## src/rtl/lsu_pkg.sv

```systemverilog
// lsu_pkg
// Shared definitions for the load/store unit:
//   - request size encodings (SZ_BYTE / SZ_HALF / SZ_WORD / SZ_RSVD)
//   - FSM state encoding used by load_store_unit
//   - lane widths used by the alignment logic
//   - bad_alignment(): flags a size/offset pair that cannot be serviced
// No ports (package).
package lsu_pkg;

  localparam logic [1:0] SZ_BYTE = 2'b00;
  localparam logic [1:0] SZ_HALF = 2'b01;
  localparam logic [1:0] SZ_WORD = 2'b10;
  localparam logic [1:0] SZ_RSVD = 2'b11;

  localparam int BYTE_W = 8;
  localparam int HALF_W = 16;
  localparam int WORD_W = 32;

  typedef enum logic [1:0] {
    ST_IDLE = 2'd0,
    ST_RD   = 2'd1,
    ST_CAP  = 2'd2,
    ST_WR   = 2'd3
  } lsu_state_e;

  // Reserved size is always rejected; halves need an even address and
  // words need a word-aligned address.
  function automatic logic bad_alignment(input logic [1:0] size,
                                         input logic [1:0] lane);
    logic bad;
    case (size)
      SZ_BYTE: bad = 1'b0;
      SZ_HALF: bad = lane[0];
      SZ_WORD: bad = (lane != 2'b00);
      default: bad = 1'b1;
    endcase
    return bad;
  endfunction

endpackage

```

## src/rtl/lsu_align.sv

```systemverilog
// lsu_align
// Combinational lane logic for the load/store unit.
//   Loads : extract the addressed byte/half from word and sign/zero extend.
//   Stores: replace only the addressed lane of word with the LSBs of wdata.
// Lanes are little-endian: byte lane = lane[1:0] (lane 0 = bits 7:0),
// half lane = lane[1].
// Ports:
//   size      in  2   request size (lsu_pkg SZ_*)
//   sign_ext  in  1   1 = sign-extend loads, 0 = zero-extend
//   lane      in  2   byte offset within the word
//   word      in  32  word read from memory
//   wdata     in  32  store data, valid bits in LSBs
//   load_data out 32  extended load result
//   merged    out 32  word with the store lane replaced
module lsu_align
  import lsu_pkg::*;
(
  input  logic [1:0]  size,
  input  logic        sign_ext,
  input  logic [1:0]  lane,
  input  logic [31:0] word,
  input  logic [31:0] wdata,
  output logic [31:0] load_data,
  output logic [31:0] merged
);

  logic [BYTE_W-1:0] sel_byte;
  logic [HALF_W-1:0] sel_half;

  always_comb begin
    sel_byte  = word[{lane, 3'b000} +: BYTE_W];
    sel_half  = word[{lane[1], 4'b0000} +: HALF_W];
    load_data = word;
    merged    = wdata;
    case (size)
      SZ_BYTE: begin
        load_data = sign_ext ? {{(WORD_W-BYTE_W){sel_byte[BYTE_W-1]}}, sel_byte}
                             : {{(WORD_W-BYTE_W){1'b0}}, sel_byte};
        merged = word;
        merged[{lane, 3'b000} +: BYTE_W] = wdata[BYTE_W-1:0];
      end
      SZ_HALF: begin
        load_data = sign_ext ? {{(WORD_W-HALF_W){sel_half[HALF_W-1]}}, sel_half}
                             : {{(WORD_W-HALF_W){1'b0}}, sel_half};
        merged = word;
        merged[{lane[1], 4'b0000} +: HALF_W] = wdata[HALF_W-1:0];
      end
      default: begin
        load_data = word;
        merged    = wdata;
      end
    endcase
  end

endmodule

```

## src/rtl/load_store_unit.sv

```systemverilog
// load_store_unit
// Sequences one load/store request at a time onto a word-only data memory
// with a one-cycle registered read. Byte/half loads are extracted and
// extended; byte/half stores are done as read-modify-write.
//   load          : IDLE -> RD -> CAP -> IDLE
//   word store    : IDLE -> WR -> IDLE
//   sub-word store: IDLE -> RD -> CAP -> WR -> IDLE
//   rejected      : IDLE -> IDLE with resp_err
// resp_valid pulses in the cycle the FSM re-enters IDLE.
// Configuration macro: LSU_BOUNDS_CHECK_EN -- when defined, a byte address
// with any bit set above ADDR_W+1 is rejected; otherwise it wraps.
// Ports:
//   clk, reset                 clock, async active-high reset
//   req_valid/req_ready        request handshake (ready only in IDLE)
//   req_write, req_size,
//   req_signed, req_addr,
//   req_wdata                  request fields, latched on transfer
//   resp_valid, resp_err,
//   resp_rdata                 completion pulse, error flag, load result
//   mem_address, mem_writedata,
//   mem_writeenable, mem_read,
//   mem_data                   data memory interface
module load_store_unit
  import lsu_pkg::*;
#(
  parameter int ADDR_W = 5
) (
  input  logic        clk,
  input  logic        reset,
  input  logic        req_valid,
  output logic        req_ready,
  input  logic        req_write,
  input  logic [1:0]  req_size,
  input  logic        req_signed,
  input  logic [31:0] req_addr,
  input  logic [31:0] req_wdata,
  output logic        resp_valid,
  output logic        resp_err,
  output logic [31:0] resp_rdata,
  output logic [31:0] mem_address,
  output logic [31:0] mem_writedata,
  output logic        mem_writeenable,
  output logic        mem_read,
  input  logic [31:0] mem_data
);

  lsu_state_e state, state_next;

  logic              transfer;
  logic              req_bad;
  logic              r_write;
  logic              r_signed;
  logic [1:0]        r_size;
  logic [1:0]        r_lane;
  logic [ADDR_W-1:0] r_widx;
  logic [31:0]       r_wdata;
  logic [31:0]       wr_word;
  logic [31:0]       load_data;
  logic [31:0]       merged;

  assign transfer = req_valid & req_ready;

`ifdef LSU_BOUNDS_CHECK_EN
  assign req_bad = bad_alignment(req_size, req_addr[1:0]) |
                   (req_addr[31:ADDR_W+2] != '0);
`else
  // Upper address bits are discarded so accesses wrap within memory.
  logic unused_addr_hi;
  assign unused_addr_hi = |req_addr[31:ADDR_W+2];
  assign req_bad = bad_alignment(req_size, req_addr[1:0]);
`endif

  always_ff @(posedge clk or posedge reset) begin
    if (reset) state <= ST_IDLE;
    else       state <= state_next;
  end

  // Strobes decode from the state register only, so reset drops them at once.
  always_comb begin
    state_next      = state;
    req_ready       = 1'b0;
    mem_read        = 1'b0;
    mem_writeenable = 1'b0;
    mem_writedata   = '0;
    case (state)
      ST_IDLE: begin
        req_ready = 1'b1;
        if (transfer && !req_bad) begin
          if (req_write && req_size == SZ_WORD) state_next = ST_WR;
          else                                  state_next = ST_RD;
        end
      end
      ST_RD: begin
        mem_read   = 1'b1;
        state_next = ST_CAP;
      end
      ST_CAP: begin
        state_next = r_write ? ST_WR : ST_IDLE;
      end
      ST_WR: begin
        mem_writeenable = 1'b1;
        mem_writedata   = wr_word;
        state_next      = ST_IDLE;
      end
      default: state_next = ST_IDLE;
    endcase
  end

  assign mem_address = {{(32-ADDR_W){1'b0}}, r_widx};

  // mem_data is the registered read result while in CAP.
  lsu_align u_align (
    .size      (r_size),
    .sign_ext  (r_signed),
    .lane      (r_lane),
    .word      (mem_data),
    .wdata     (r_wdata),
    .load_data (load_data),
    .merged    (merged)
  );

  always_ff @(posedge clk or posedge reset) begin
    if (reset) begin
      r_write    <= 1'b0;
      r_signed   <= 1'b0;
      r_size     <= SZ_BYTE;
      r_lane     <= 2'b00;
      r_widx     <= '0;
      r_wdata    <= '0;
      wr_word    <= '0;
      resp_valid <= 1'b0;
      resp_err   <= 1'b0;
      resp_rdata <= '0;
    end else begin
      resp_valid <= 1'b0;
      case (state)
        ST_IDLE: begin
          if (transfer) begin
            r_write  <= req_write;
            r_signed <= req_signed;
            r_size   <= req_size;
            r_lane   <= req_addr[1:0];
            r_widx   <= req_addr[ADDR_W+1:2];
            r_wdata  <= req_wdata;
            wr_word  <= req_wdata;
            if (req_bad) begin
              resp_valid <= 1'b1;
              resp_err   <= 1'b1;
              resp_rdata <= '0;
            end
          end
        end
        ST_CAP: begin
          if (r_write) begin
            wr_word <= merged;
          end else begin
            resp_valid <= 1'b1;
            resp_err   <= 1'b0;
            resp_rdata <= load_data;
          end
        end
        ST_WR: begin
          resp_valid <= 1'b1;
          resp_err   <= 1'b0;
          resp_rdata <= '0;
        end
        default: ;
      endcase
    end
  end

endmodule

```

## config.mk

```make
export PLATFORM = asap7
export DESIGN_NAME = load_store_unit
export DESIGN_NICKNAME = d
export VERILOG_FILES = /design/src/rtl/lsu_pkg.sv /design/src/rtl/lsu_align.sv /design/src/rtl/load_store_unit.sv
export SDC_FILE = /design/constraint.sdc
export NUM_CORES = 1
export LEC_CHECK = 0
export BUFFER_PORTS_ARGS = -buffer_cell BUFx2_ASAP7_75t_R
export CORE_MARGIN = 1
export CORE_UTILIZATION = 50
export CORNER = TC
export DETAILED_ROUTE_END_ITERATION = 8
export PLACE_DENSITY = 0.77
export SYNTH_ARGS = -nofsm -noshare
export SYNTH_HDL_FRONTEND = slang
export SYNTH_SLANG_ARGS = --single-unit
```

## constraint.sdc

```tcl
# times in ps, capacitances in fF
create_clock -name clk -period 385 [get_ports clk]
set_input_delay 38.5 -clock clk [delete_from_list [all_inputs] [get_ports clk]]
set_output_delay 38.5 -clock clk [all_outputs]
set_load 2 [all_outputs]
```

==> results of run 1 <==
==> power by group through the flow <==
stage | clock network (W) | logic (W) | registers (W)
floorplan | 0 | 0.000930 | 0.000662
global placement | 0 | 0.00106 | 0.000693
detailed placement | 0 | 0.00107 | 0.000694
CTS | 0.000187 | 0.00108 | 0.000683
global route | 0.000195 | 0.00114 | 0.000695
finish | 0.000187 | 0.00109 | 0.000685
==> layer usage <==
| layer | part of all wire, % | up-vias | wire length (µm) | track usage (%) |
|---|---|---|---|---|
| M3 | 50 | 651 | 1213 | 23.72 |
| M7 | 0 | - | 0 | 0 |
| M6 | 0 | 0 | 0 | 0 |
| M2 | 31 | 4268 | 758 | 26.57 |
| M5 | 4.9 | 0 | 118 | 3.603 |
| M4 | 14 | 124 | 329 | 3.295 |
| M1 | - | 2829 | - | - |
==> sequential cells by signal, summed over array words and instances (netlist names) <==
| signal | flops |
|---|---|
| r_wdata | 32 |
| resp_rdata | 32 |
| wr_word | 32 |
| r_widx | 5 |
| r_lane | 2 |
| r_size | 2 |
| state | 2 |
| r_signed | 1 |
| r_write | 1 |
| resp_err | 1 |
| resp_valid | 1 |
==> path summary, 6_finish.rpt <==
kind                                           start                         end  slack [ps]  cells past startpoint
max                             state[0]$_DFFE_PP0P_           mem_writedata[25]          19                      4
min                                            reset  resp_rdata[20]$_DFFE_PP0P_           5                      3
max reg2reg                    r_size[0]$_DFFE_PP0P_  resp_rdata[29]$_DFFE_PP0P_          51                      4
min reg2reg                resp_rdata[4]$_DFFE_PP0P_   resp_rdata[4]$_DFFE_PP0P_          55                      1
max in group asynchronous                      reset       r_widx[1]$_DFFE_PP0P_         252                      4
min in group clk                         req_addr[5]       r_widx[3]$_DFFE_PP0P_           5                      3
==> per-stage QoR <==
step	util [%]	hold slack, ps	total power (W)	setup slack (ps)
finish	62.19	4.627	0.001959	18.72
global route	62.19	0.7836	0.002025	6.428
CTS	62.03	2.010	0.001950	19.98
detailed placement	58.82	57.16	0.001761	62.96
global placement	58.82	56.42	0.001751	64.73
floorplan	-	46.86	0.001592	50.06
==> final cells by class <==
| cell class | count | area, µm² | share of cell area (%) |
|---|---|---|---|
| clock buffer | 13 | 1.443 | 1.219 |
| clock inverter | 3 | 0.3062 | 0.2587 |
| inverter | 90 | 4.010 | 3.387 |
| multi-input combinational | 413 | 44.31 | 37.43 |
| sequential | 111 | 42.08 | 35.55 |
| tap | 102 | 2.974 | 2.513 |
| tie | 138 | 6.036 | 5.099 |
| timing repair buffer | 230 | 17.22 | 14.55 |
==> repair_timing <==
| item | 4_1_cts | 5_1_grt |
|---|---|---|
| endpoints found under the hold margin | 122 | 4 |
| setup endpoints to repair | 0 | 0 |
| hold buffers | 60 | 4 |
| resized for setup | 0 | 0 |
==> kinds of logic (layout without fill, tap and decap cells) <==
kind of cell,count (synthesis),count (layout)
simple gates,153,153
buf+inv,165,336
flops,111,111
compound gates,260,260
other cells,2,138
==> tightest hold or removal path, cell delays in order <==
cell and delay [ps]:
BUFx2 15, BUFx2 19, INVx3 38
==> placed cells by master, fill, tap and decap left out, types with 14 or more instances in the layout <==
cell and count:
OA211x2 30, NOR2x1 39, AO221x1 18, INVx1 87, TIEHIx1 111, OA21x2 62, DFFASRHQNx1 111, AO21x1 52
NAND2x1 65, AND2x2 17, OAI22x1 20, OA222x2 14, TIELOx1 27, BUFx2 217, OAI21x1 27
==> summary.txt, run 1 <==
Outcome
  – Status: complete, no violations

Floorplanning
  – Die area: 251.7 µm²
  – Die height: 15.87 µm
  – Site row count: 51
  – Initial core utilization: 50.50%
  – Die Wd: 15.87 µm
  – Core Area: between 150 and 200 µm²
  – Num ports: 204

Power
  – P_int: between 0.001 and 0.0015 W
  – Sequential Power Share: between 30% and 40%
  – Clk pwr share: 9.5%
  – Lkg Pwr: 79.77 nW
  – Sw frac: 42.57%
  – Net switching power: 0.0008339 W
  – Gate power share: 55.5%
  – Peak VDD IR: 5.520 mV
  – PD cells: 16,550 mW/mm²

Clocking
  – TritonCTS Buffers: 9
  – CTS tree: built
  – Clock slew at reported path FFs: 32 ps
  – Clock Tree Buf Depth: 2
  – CTS H-Tree Depth: 3
  – Clk sinks: roughly 110
  – Root Buffer: BUFx4
  – Post-CTS Setup Bufs: 0
  – Clock Latency Late Sink: 69 ps

Yosys
  – Post-synth top cells: 111 x DFFASRHQNx1, 88 x INVx1, 69 x BUFx2
  – Avg Inst Size Synth: between 0.1 and 0.15 µm²
  – Post-synthesis xor/xnor area fraction: 0%
  – Distinct cell type count after synthesis: 30
  – Synth area leaders: DFFASRHQNx1 44%, OA21x2 6.6%, NAND2x1 5.9%
  – Sequential share of the synthesized area: 43.77%
  – Synth top area share: 43.77%
  – Count leader, synth: DFFASRHQNx1
  – Compound-Gate Fraction of Synth Area: 32.08%
  – Main combinational cell family by area after synthesis: compound AO/OA/AOI/OAI gates
  – Post-Syn Instances: 691
  – Synthesized cell area: 96.13 µm²
  – Yosys warnings: 1
  – Leading area contributor after synthesis: DFFASRHQNx1
  – Top FF cell, synth: DFFASRHQNx1
  – Synthesis-stage register bit count: 111
  – Adder-cell share of the synthesized area: 0%
  – FFs w/ async S/R, synth: 100.0%
  – Post-synthesis simple-gate area fraction: 14.01%

Drt
  – Total routed wirelength: 2419 µm
  – Iteration count of the initial detailed-routing pass: 4
  – Vias: 7,872
  – Vias/cell: between 7 and 8
  – Drc violations: 0
  – Routed len/inst: 2.199 µm
  – Routed Antenna Nets: 0
  – First DRT Iteration DRCs: 257

GRT
  – GRT Overall Usage: 11.65%
  – Vias in the first global route: ~7,100
  – Overflow after GRT: 0
  – Pin count of the biggest net entering global routing: 83
  – First-pass GRT wire length: 3687 µm

Setup path
  – Req. time, crit path: 347 ps
  – Peak per-stage delay on the critical path: 94 ps
  – Category of the worst setup path launch point: flip-flop
  – CP Class: flip-flop to output port
  – Buf/Inv on CP: 2
  – Slowest CP cell: DFFASRHQNx1
  – CP delay by family, top: flip-flops
  – Critical Path Fanout Max: 21
  – Crit-path cells: OR2x2, BUFx6f, NOR2x1, BUFx2
  – Crit path DAT: 328 ps
  – CP endpoint kind: output port

Timing
  – RSZ-0062 raised after global routing: no
  – Final min period: 366.3 ps
  – Rel. slew slack: 30.83%
  – Final Hold Fails: 0
  – Highest clock rate: 2.730 GHz
  – Fin crit share: 95.14%
  – Setup TNS: 0 ps
  – # setup viols final: 0
  – Slew Viols, Final: 0
  – Actual slew at the worst max-slew pin: 221.4 ps
  – Post-Route Skew: 5.307 ps

Final layout
  – ANT cells: 0
  – Final Instance Area: 118.4 µm²
  – Cell Count, Final, Fillers Out: 1,100
  – Layout cell share with drive strength beyond 1: 40.08%
  – # fillers: 1,054
  – Layout area overhead: 23.15%
  – Nets@finish: 1,096

Worst hold path
  – Worst min path class: primary input to async pin

Placed design
  – Final HPWL DP: 1776 µm
  – RD Place Congestion: 0.5875
  – Placed cell areas: 112.0 µm²
  – Inst Count DP: 1,020
  – I/O Buffers: 151

Job
  – Max-Cap Viols: 0
(Power assumes the default switching activity.)
==> run 2, diff against run 1 <==
Settings changed: BUFFER_PORTS_ARGS -buffer_cell BUFx2_ASAP7_75t_R to -buffer_cell BUFx4_ASAP7_75t_R, CTS_BUF_LIST set to BUFx16f_ASAP7_75t_R.
==> run 2 against run 1 <==
Utilization rose by 1.1 points. Global-route usage fell by 0.076 points. Routed wire length fell by 0.83%. Combinational power barely moved. Setup slack improved by 21 ps. Cell area rose by 1.8%. Clock-buffer cell count fell by 4. Largest cell class unchanged. Register-to-register slack got worse by 11 ps. Flip-flop and latch count did not move. Critical endpoint is now resp_rdata[28]$_DFFE_PP0P_.
==> summary.txt, run 2 (same netlist as run 1, synthesis figures left out) <==
Outcome
  – Status: complete, no violations

Final layout
  – Layout area overhead: 25.38%
  – Most common cell after layout, fill and taps aside: BUFx4
  – Cell Count, Final, Fillers Out: 1,037 (-5.7%)
  – Nets@finish: 1,033 (-5.7%)
  – ANT cells: 0 (unchanged)
  – Layout cell share with drive strength beyond 1: 36.04% (-4.0 points)
  – Top flop regs: r_wdata (32), resp_rdata (32), wr_word (32)
  – Commonest cells after routing, fill and taps aside: 151 x BUFx4, 111 x DFFASRHQNx1, 111 x TIEHIx1

Setup path
  – CP endpoint kind: flip-flop
  – Slack of the worst reg-to-reg path: 40 ps (-11 ps)
  – CP Class: flip-flop to flip-flop
  – Crit path DAT: 375 ps (+47 ps)
  – Req. time, crit path: 415 ps (+68 ps)
  – Category of the worst setup path launch point: flip-flop
  – Critical Path Fanout Max: 16 (-24%)

Clocking
  – Clock Tree Buf Depth: 2 (unchanged)
  – Hold-fix buffers, CTS: 0 (-100%)
  – Clock Latency Late Sink: 51 ps (-18 ps)
  – CTS tree: built
  – CTS H-Tree Depth: 3 (unchanged)
  – Post-CTS Setup Bufs: 0 (unchanged)
  – Clk sinks: 111 (unchanged)
  – Clock slew at reported path FFs: 16 ps (-16 ps)
  – Gates resized, CTS repair: 0 (unchanged)
  – Root Buffer: BUFx16f
  – TritonCTS Buffers: 9 (unchanged)

Floorplanning
  – Site row count: 51 (unchanged)
  – Die area: 251.7 µm² (unchanged)
  – Core Area: 190.4 µm² (unchanged)
  – Die Wd: 15.87 µm (unchanged)
  – Initial core utilization: 50.50% (unchanged)
  – Die height: 15.87 µm (unchanged)
  – Num ports: 204 (unchanged)

Drt
  – Top sig layer: M5
  – Drc violations: 0 (unchanged)
  – Total routed wirelength: 2399 µm (-0.83%)
  – Iteration count of the initial detailed-routing pass: 4 (unchanged)
  – M2 Wirelength: 789 µm (+4.1%)
  – DR WL M4: 315 µm (-4.3%)
  – Routed length on M3: 1158 µm (-4.5%)
  – Routed Antenna Nets: 0 (unchanged)
  – First DRT Iteration DRCs: 212 (-18%)
  – Vias: 7,581 (-3.7%)
  – Routed len/inst: 2.313 µm (+5.2%)
  – Vias/cell: 7.311 (+2.2%)

Power
  – PD cells: 17,660 mW/mm² (+6.7%)
  – Sequential Power Share: 32.6% (-2.4 points)
  – Clk pwr share: 14.8% (+5.3 points)
  – P_int: 0.001267 W (+13%)
  – Peak VDD IR: 5.884 mV (+6.6%)
  – Sw frac: 40.46% (-2.1 points)
  – Net switching power: 0.0008610 W (+3.2%)
  – Lkg Pwr: 88.81 nW (+11%)
  – Gate power share: 52.6% (-2.9 points)

GRT
  – Pin count of the biggest net entering global routing: 112 (+35%)
  – GRT Overall Usage: 11.58% (-0.076 points)
  – Overflow after GRT: 0 (unchanged)
  – First-pass GRT wire length: 3625 µm (-1.7%)
  – Vias in the first global route: 6,809 (-3.8%)

Timing
  – Post-Route Skew: 6.018 ps (+0.7109 ps)
  – Setup TNS: 0 ps (unchanged)
  – Slew Viols, Final: 0 (unchanged)
  – Actual slew at the worst max-slew pin: 304.3 ps (+82.91 ps)
  – Final min period: 345.2 ps (-21.13 ps)
  – Fin crit share: 89.65% (-5.5 points)
  – Final Hold Fails: 0 (unchanged)
  – RSZ-0062 raised after global routing: no
  – Highest clock rate: 2.897 GHz (+6.1%)
  – # setup viols final: 0 (unchanged)
  – Rel. slew slack: 4.918% (-26 points)

Placed design
  – Final HPWL DP: 1786 µm (+0.57%)
  – I/O Buffers: 151 (unchanged)
  – Inst Count DP: 1,021 (+0.098%)
  – RD Place Congestion: 0.5699 (-3.0%)

Job
  – Max-Cap Viols: 0 (unchanged)

Worst hold path
  – Worst min path class: primary input to flip-flop
[run 2: cell types whose count changed in the layout (fill, tap and decap cells not counted), sizes merged]
cell,before,now
INV,93,95
BUF,243,176
CKINVDC,0,2
[run 2: per-stage QoR]
| step | setup slack (ps) | total power (W) | hold WS, ps | utilization (%) | cell area [µm²] |
|---|---|---|---|---|---|
| after global routing | 29.24 | 0.002199 | 13.97 | 63.31 | 120.5 |
| after floorplan | 50.06 | 0.001592 | 46.86 | - | 102.1 |
| after global placement | 50.32 | 0.001800 | 56.46 | 61.21 | 116.5 |
| after detailed placement | 46.10 | 0.001811 | 56.49 | 61.21 | 116.5 |
| final | 39.85 | 0.002128 | 16.95 | 63.31 | 120.5 |
| after CTS | 43.03 | 0.002125 | 15.86 | 63.31 | 120.5 |
[run 2: path summary, 6_finish.rpt]
check,from,end,cells past startpoint
max reg2reg,r_lane[1]$_DFFE_PP0P_,resp_rdata[28]$_DFFE_PP0P_,5
min,req_addr[6],r_widx[4]$_DFFE_PP0P_,2
max in group asynchronous,reset,r_wdata[5]$_DFFE_PP0P_,3
min reg2reg,resp_rdata[4]$_DFFE_PP0P_,resp_rdata[4]$_DFFE_PP0P_,1
min in group asynchronous,reset,resp_rdata[22]$_DFFE_PP0P_,3
max,r_lane[1]$_DFFE_PP0P_,resp_rdata[28]$_DFFE_PP0P_,5
[run 2: power by group through the flow]
stage	logic, W	registers (W)	clock network (W)
finish	0.00112	0.000694	0.000316
global route	0.00117	0.000702	0.000328
global placement	0.00110	0.000696	0
CTS	0.00111	0.000693	0.000317
detailed placement	0.00111	0.000698	0
floorplan	0.000930	0.000662	0
[run 2: cell type report]
cell class / instances / area, µm²
tie: 138 / 6.036
sequential: 111 / 42.08
clock inverter: 7 / 1.123
timing repair buffer: 167 / 17.10
clock buffer: 9 / 2.887
multi-input combinational: 413 / 44.31
inverter: 90 / 4.010
tap: 102 / 2.974
fill: 1039 / 69.84
[run 2: worst max-delay path: stages (launching register included)]
cell and delay [ps]:
DFFASRHQNx1 88, INVx1 35, OA211x2 53, OR4x1 47
AOI21x1 53, AO221x2 44
[run 2: metal layers]
| metal | vias to the layer above | track usage [%] |
|---|---|---|
| M1 | 2703 | - |
| M2 | 4110 | 26.43 |
| M3 | 646 | 22.58 |
| M4 | 122 | 3.834 |
| M5 | 0 | 4.261 |
| M6 | 0 | 0 |
| M7 | - | 0 |
==> run 3, diff against run 2 <==
Settings changed: CTS_BUF_LIST BUFx16f_ASAP7_75t_R to BUFx8_ASAP7_75t_R BUFx16f_ASAP7_75t_R.
==> run 3 against run 2 <==
Worst hold slack lost 8.8 ps. Critical path depth shrank 1. Utilization shrank 0.63 points. Clock skew shrank 1.2 ps. Maximum frequency shrank 2.3%. Die area is the same. Critical path type is now flip-flop to output port. Sequential power is essentially flat. Non-clock buffer count is the same. Largest cell class unchanged.
==> summary.txt, run 3 (same netlist as run 1, synthesis figures left out) <==
Timing
  – Fin crit share: 91.74% (+2.1 points)
  – Highest clock rate: 2.831 GHz (-2.3%)
  – Final Hold Fails: 0 (unchanged)
  – Setup TNS: 0 ps (unchanged)
  – Post-Route Skew: 4.769 ps (-1.249 ps)
  – Slew Viols, Final: 0 (unchanged)
  – Final min period: 353.2 ps (+8.050 ps)
  – RSZ-0062 raised after global routing: no
  – # setup viols final: 0 (unchanged)
  – Rel. slew slack: 3.759% (-1.2 points)
  – Actual slew at the worst max-slew pin: 308.0 ps (+3.707 ps)

Floorplanning
  – Site row count: 51 (unchanged)
  – Die area: 251.7 µm² (unchanged)
  – Die height: 15.87 µm (unchanged)
  – Core Area: 190.4 µm² (unchanged)
  – Die Wd: 15.87 µm (unchanged)
  – Num ports: 204 (unchanged)
  – Initial core utilization: 50.50% (unchanged)

Final layout
  – Layout cell share with drive strength beyond 1: 36.04% (unchanged)
  – Layout area overhead: 24.13%
  – Final Instance Area: 119.3 µm² (-0.99%)
  – Commonest cells after routing, fill and taps aside: 151 x BUFx4, 111 x DFFASRHQNx1, 111 x TIEHIx1
  – Top flop regs: r_wdata (32), resp_rdata (32), wr_word (32)
  – Fin util: 62.68% (-0.63 points)
  – Most common cell after layout, fill and taps aside: BUFx4
  – Nets@finish: 1,033 (unchanged)
  – Cell Count, Final, Fillers Out: 1,037 (unchanged)
  – ANT cells: 0 (unchanged)

Setup path
  – Req. time, crit path: 347 ps (-68 ps)
  – R2r worst-path depth: 5 (unchanged)
  – Critical Path Fanout Max: 23 (+7)
  – Crit path DAT: 315 ps (-60 ps)
  – CP Class: flip-flop to output port
  – CP endpoint kind: output port
  – Category of the worst setup path launch point: flip-flop

Worst hold path
  – Hold Path Stages: 2 (unchanged)
  – Worst min path class: primary input to flip-flop

Clocking
  – TritonCTS Buffers: 9 (unchanged)
  – Clock Latency Late Sink: 58 ps (+7 ps)
  – Post-CTS Setup Bufs: 0 (unchanged)
  – Clock slew at reported path FFs: 23 ps (+7 ps)
  – CTS tree: built
  – Gates resized, CTS repair: 0 (unchanged)
  – CTS H-Tree Depth: 3 (unchanged)
  – Clk sinks: 111 (unchanged)
  – Root Buffer: BUFx8
  – Clock Tree Buf Depth: 2 (unchanged)
  – Hold-fix buffers, CTS: 0 (unchanged)

Power
  – Peak VDD IR: 5.582 mV (-5.1%)
  – Lkg Pwr: 86.54 nW (-2.6%)
  – Total power: 0.002041 W (-4.1%)
  – PD cells: 17,100 mW/mm² (-3.2%)

Job
  – Max-Cap Viols: 0 (unchanged)

Drt
  – Routed len/inst: 2.306 µm (-0.33%)
  – Vias: 7,544 (-0.49%)
  – Total routed wirelength: 2391 µm (-0.33%)
  – Iteration count of the initial detailed-routing pass: 4 (unchanged)
  – M2 Wirelength: 805 µm (+2.0%)
  – Vias/cell: 7.275 (-0.49%)
  – DR WL M4: 300 µm (-4.8%)
  – Drc violations: 0 (unchanged)
  – First DRT Iteration DRCs: 234 (+10%)
  – Routed Antenna Nets: 0 (unchanged)
  – Routed length on M3: 1155 µm (-0.26%)

Placed design
  – Placed cell areas: 116.5 µm² (unchanged)
  – Inst Count DP: 1,021 (unchanged)
  – RD Place Congestion: 0.5699 (unchanged)
  – Final HPWL DP: 1786 µm (unchanged)
  – I/O Buffers: 151 (unchanged)

GRT
  – Pin count of the biggest net entering global routing: 112 (unchanged)
  – Vias in the first global route: 6,813 (+0.059%)
  – GRT Overall Usage: 11.50% (-0.073 points)
  – First-pass GRT wire length: 3618 µm (-0.19%)
  – Overflow after GRT: 0 (unchanged)

Outcome
  – Status: complete, no violations
run 3: where the power goes:
part / internal (W) / switching [W] / total [W]
Sequential: 0.000547 / 0.000144 / 0.000691
Clock: 0.0000993 / 0.000130 / 0.000230
Combinational: 0.000546 / 0.000574 / 0.00112
run 3: worst max-delay path: stages, from the launching register on:
cell         delay, ps
DFFASRHQNx1         92
OR2x2               62
BUFx6f              42
NOR2x1              17
BUFx4               30
run 3: area by class of cell:
| type | instances | area (µm²) |
|---|---|---|
| clock buffers | 10 | 1.750 |
| clock inverters | 6 | 1.064 |
| fillers | 1044 | 71.03 |
| inverters | 90 | 4.010 |
| multi-input cells | 413 | 44.31 |
| flip-flops and latches | 111 | 42.08 |
| well taps | 102 | 2.974 |
| tie cells | 138 | 6.036 |
| repair buffers | 167 | 17.10 |
run 3: worst paths after layout:
path	start	endpoint	slack, ps
min reg2reg	resp_rdata[4]$_DFFE_PP0P_	resp_rdata[4]$_DFFE_PP0P_	56
min	req_addr[6]	r_widx[4]$_DFFE_PP0P_	8
max	state[0]$_DFFE_PP0P_	mem_writedata[22]	32
max reg2reg	r_lane[1]$_DFFE_PP0P_	resp_rdata[29]$_DFFE_PP0P_	40
min in group asynchronous	reset	resp_rdata[22]$_DFFE_PP0P_	18
max in group asynchronous	reset	r_wdata[5]$_DFFE_PP0P_	264
run 3: per-stage QoR:
stage          hold slack [ps]  setup slack, ps
6_report                 8.124            31.80
5_1_grt                  4.667            22.19
4_1_cts                  7.037            34.55
3_5_place_dp             56.49            46.10
3_3_place_gp             56.46            50.32
2_1_floorplan            46.86            50.06
run 3: metal layers:
metal,global-route usage [%],vias to the layer above,share of wire (%)
M1,-,2703,-
M2,26.60,4107,34
M3,22.52,612,48
M4,3.691,122,13
M5,3.883,0,5.4
M6,0,0,0
M7,0,-,0
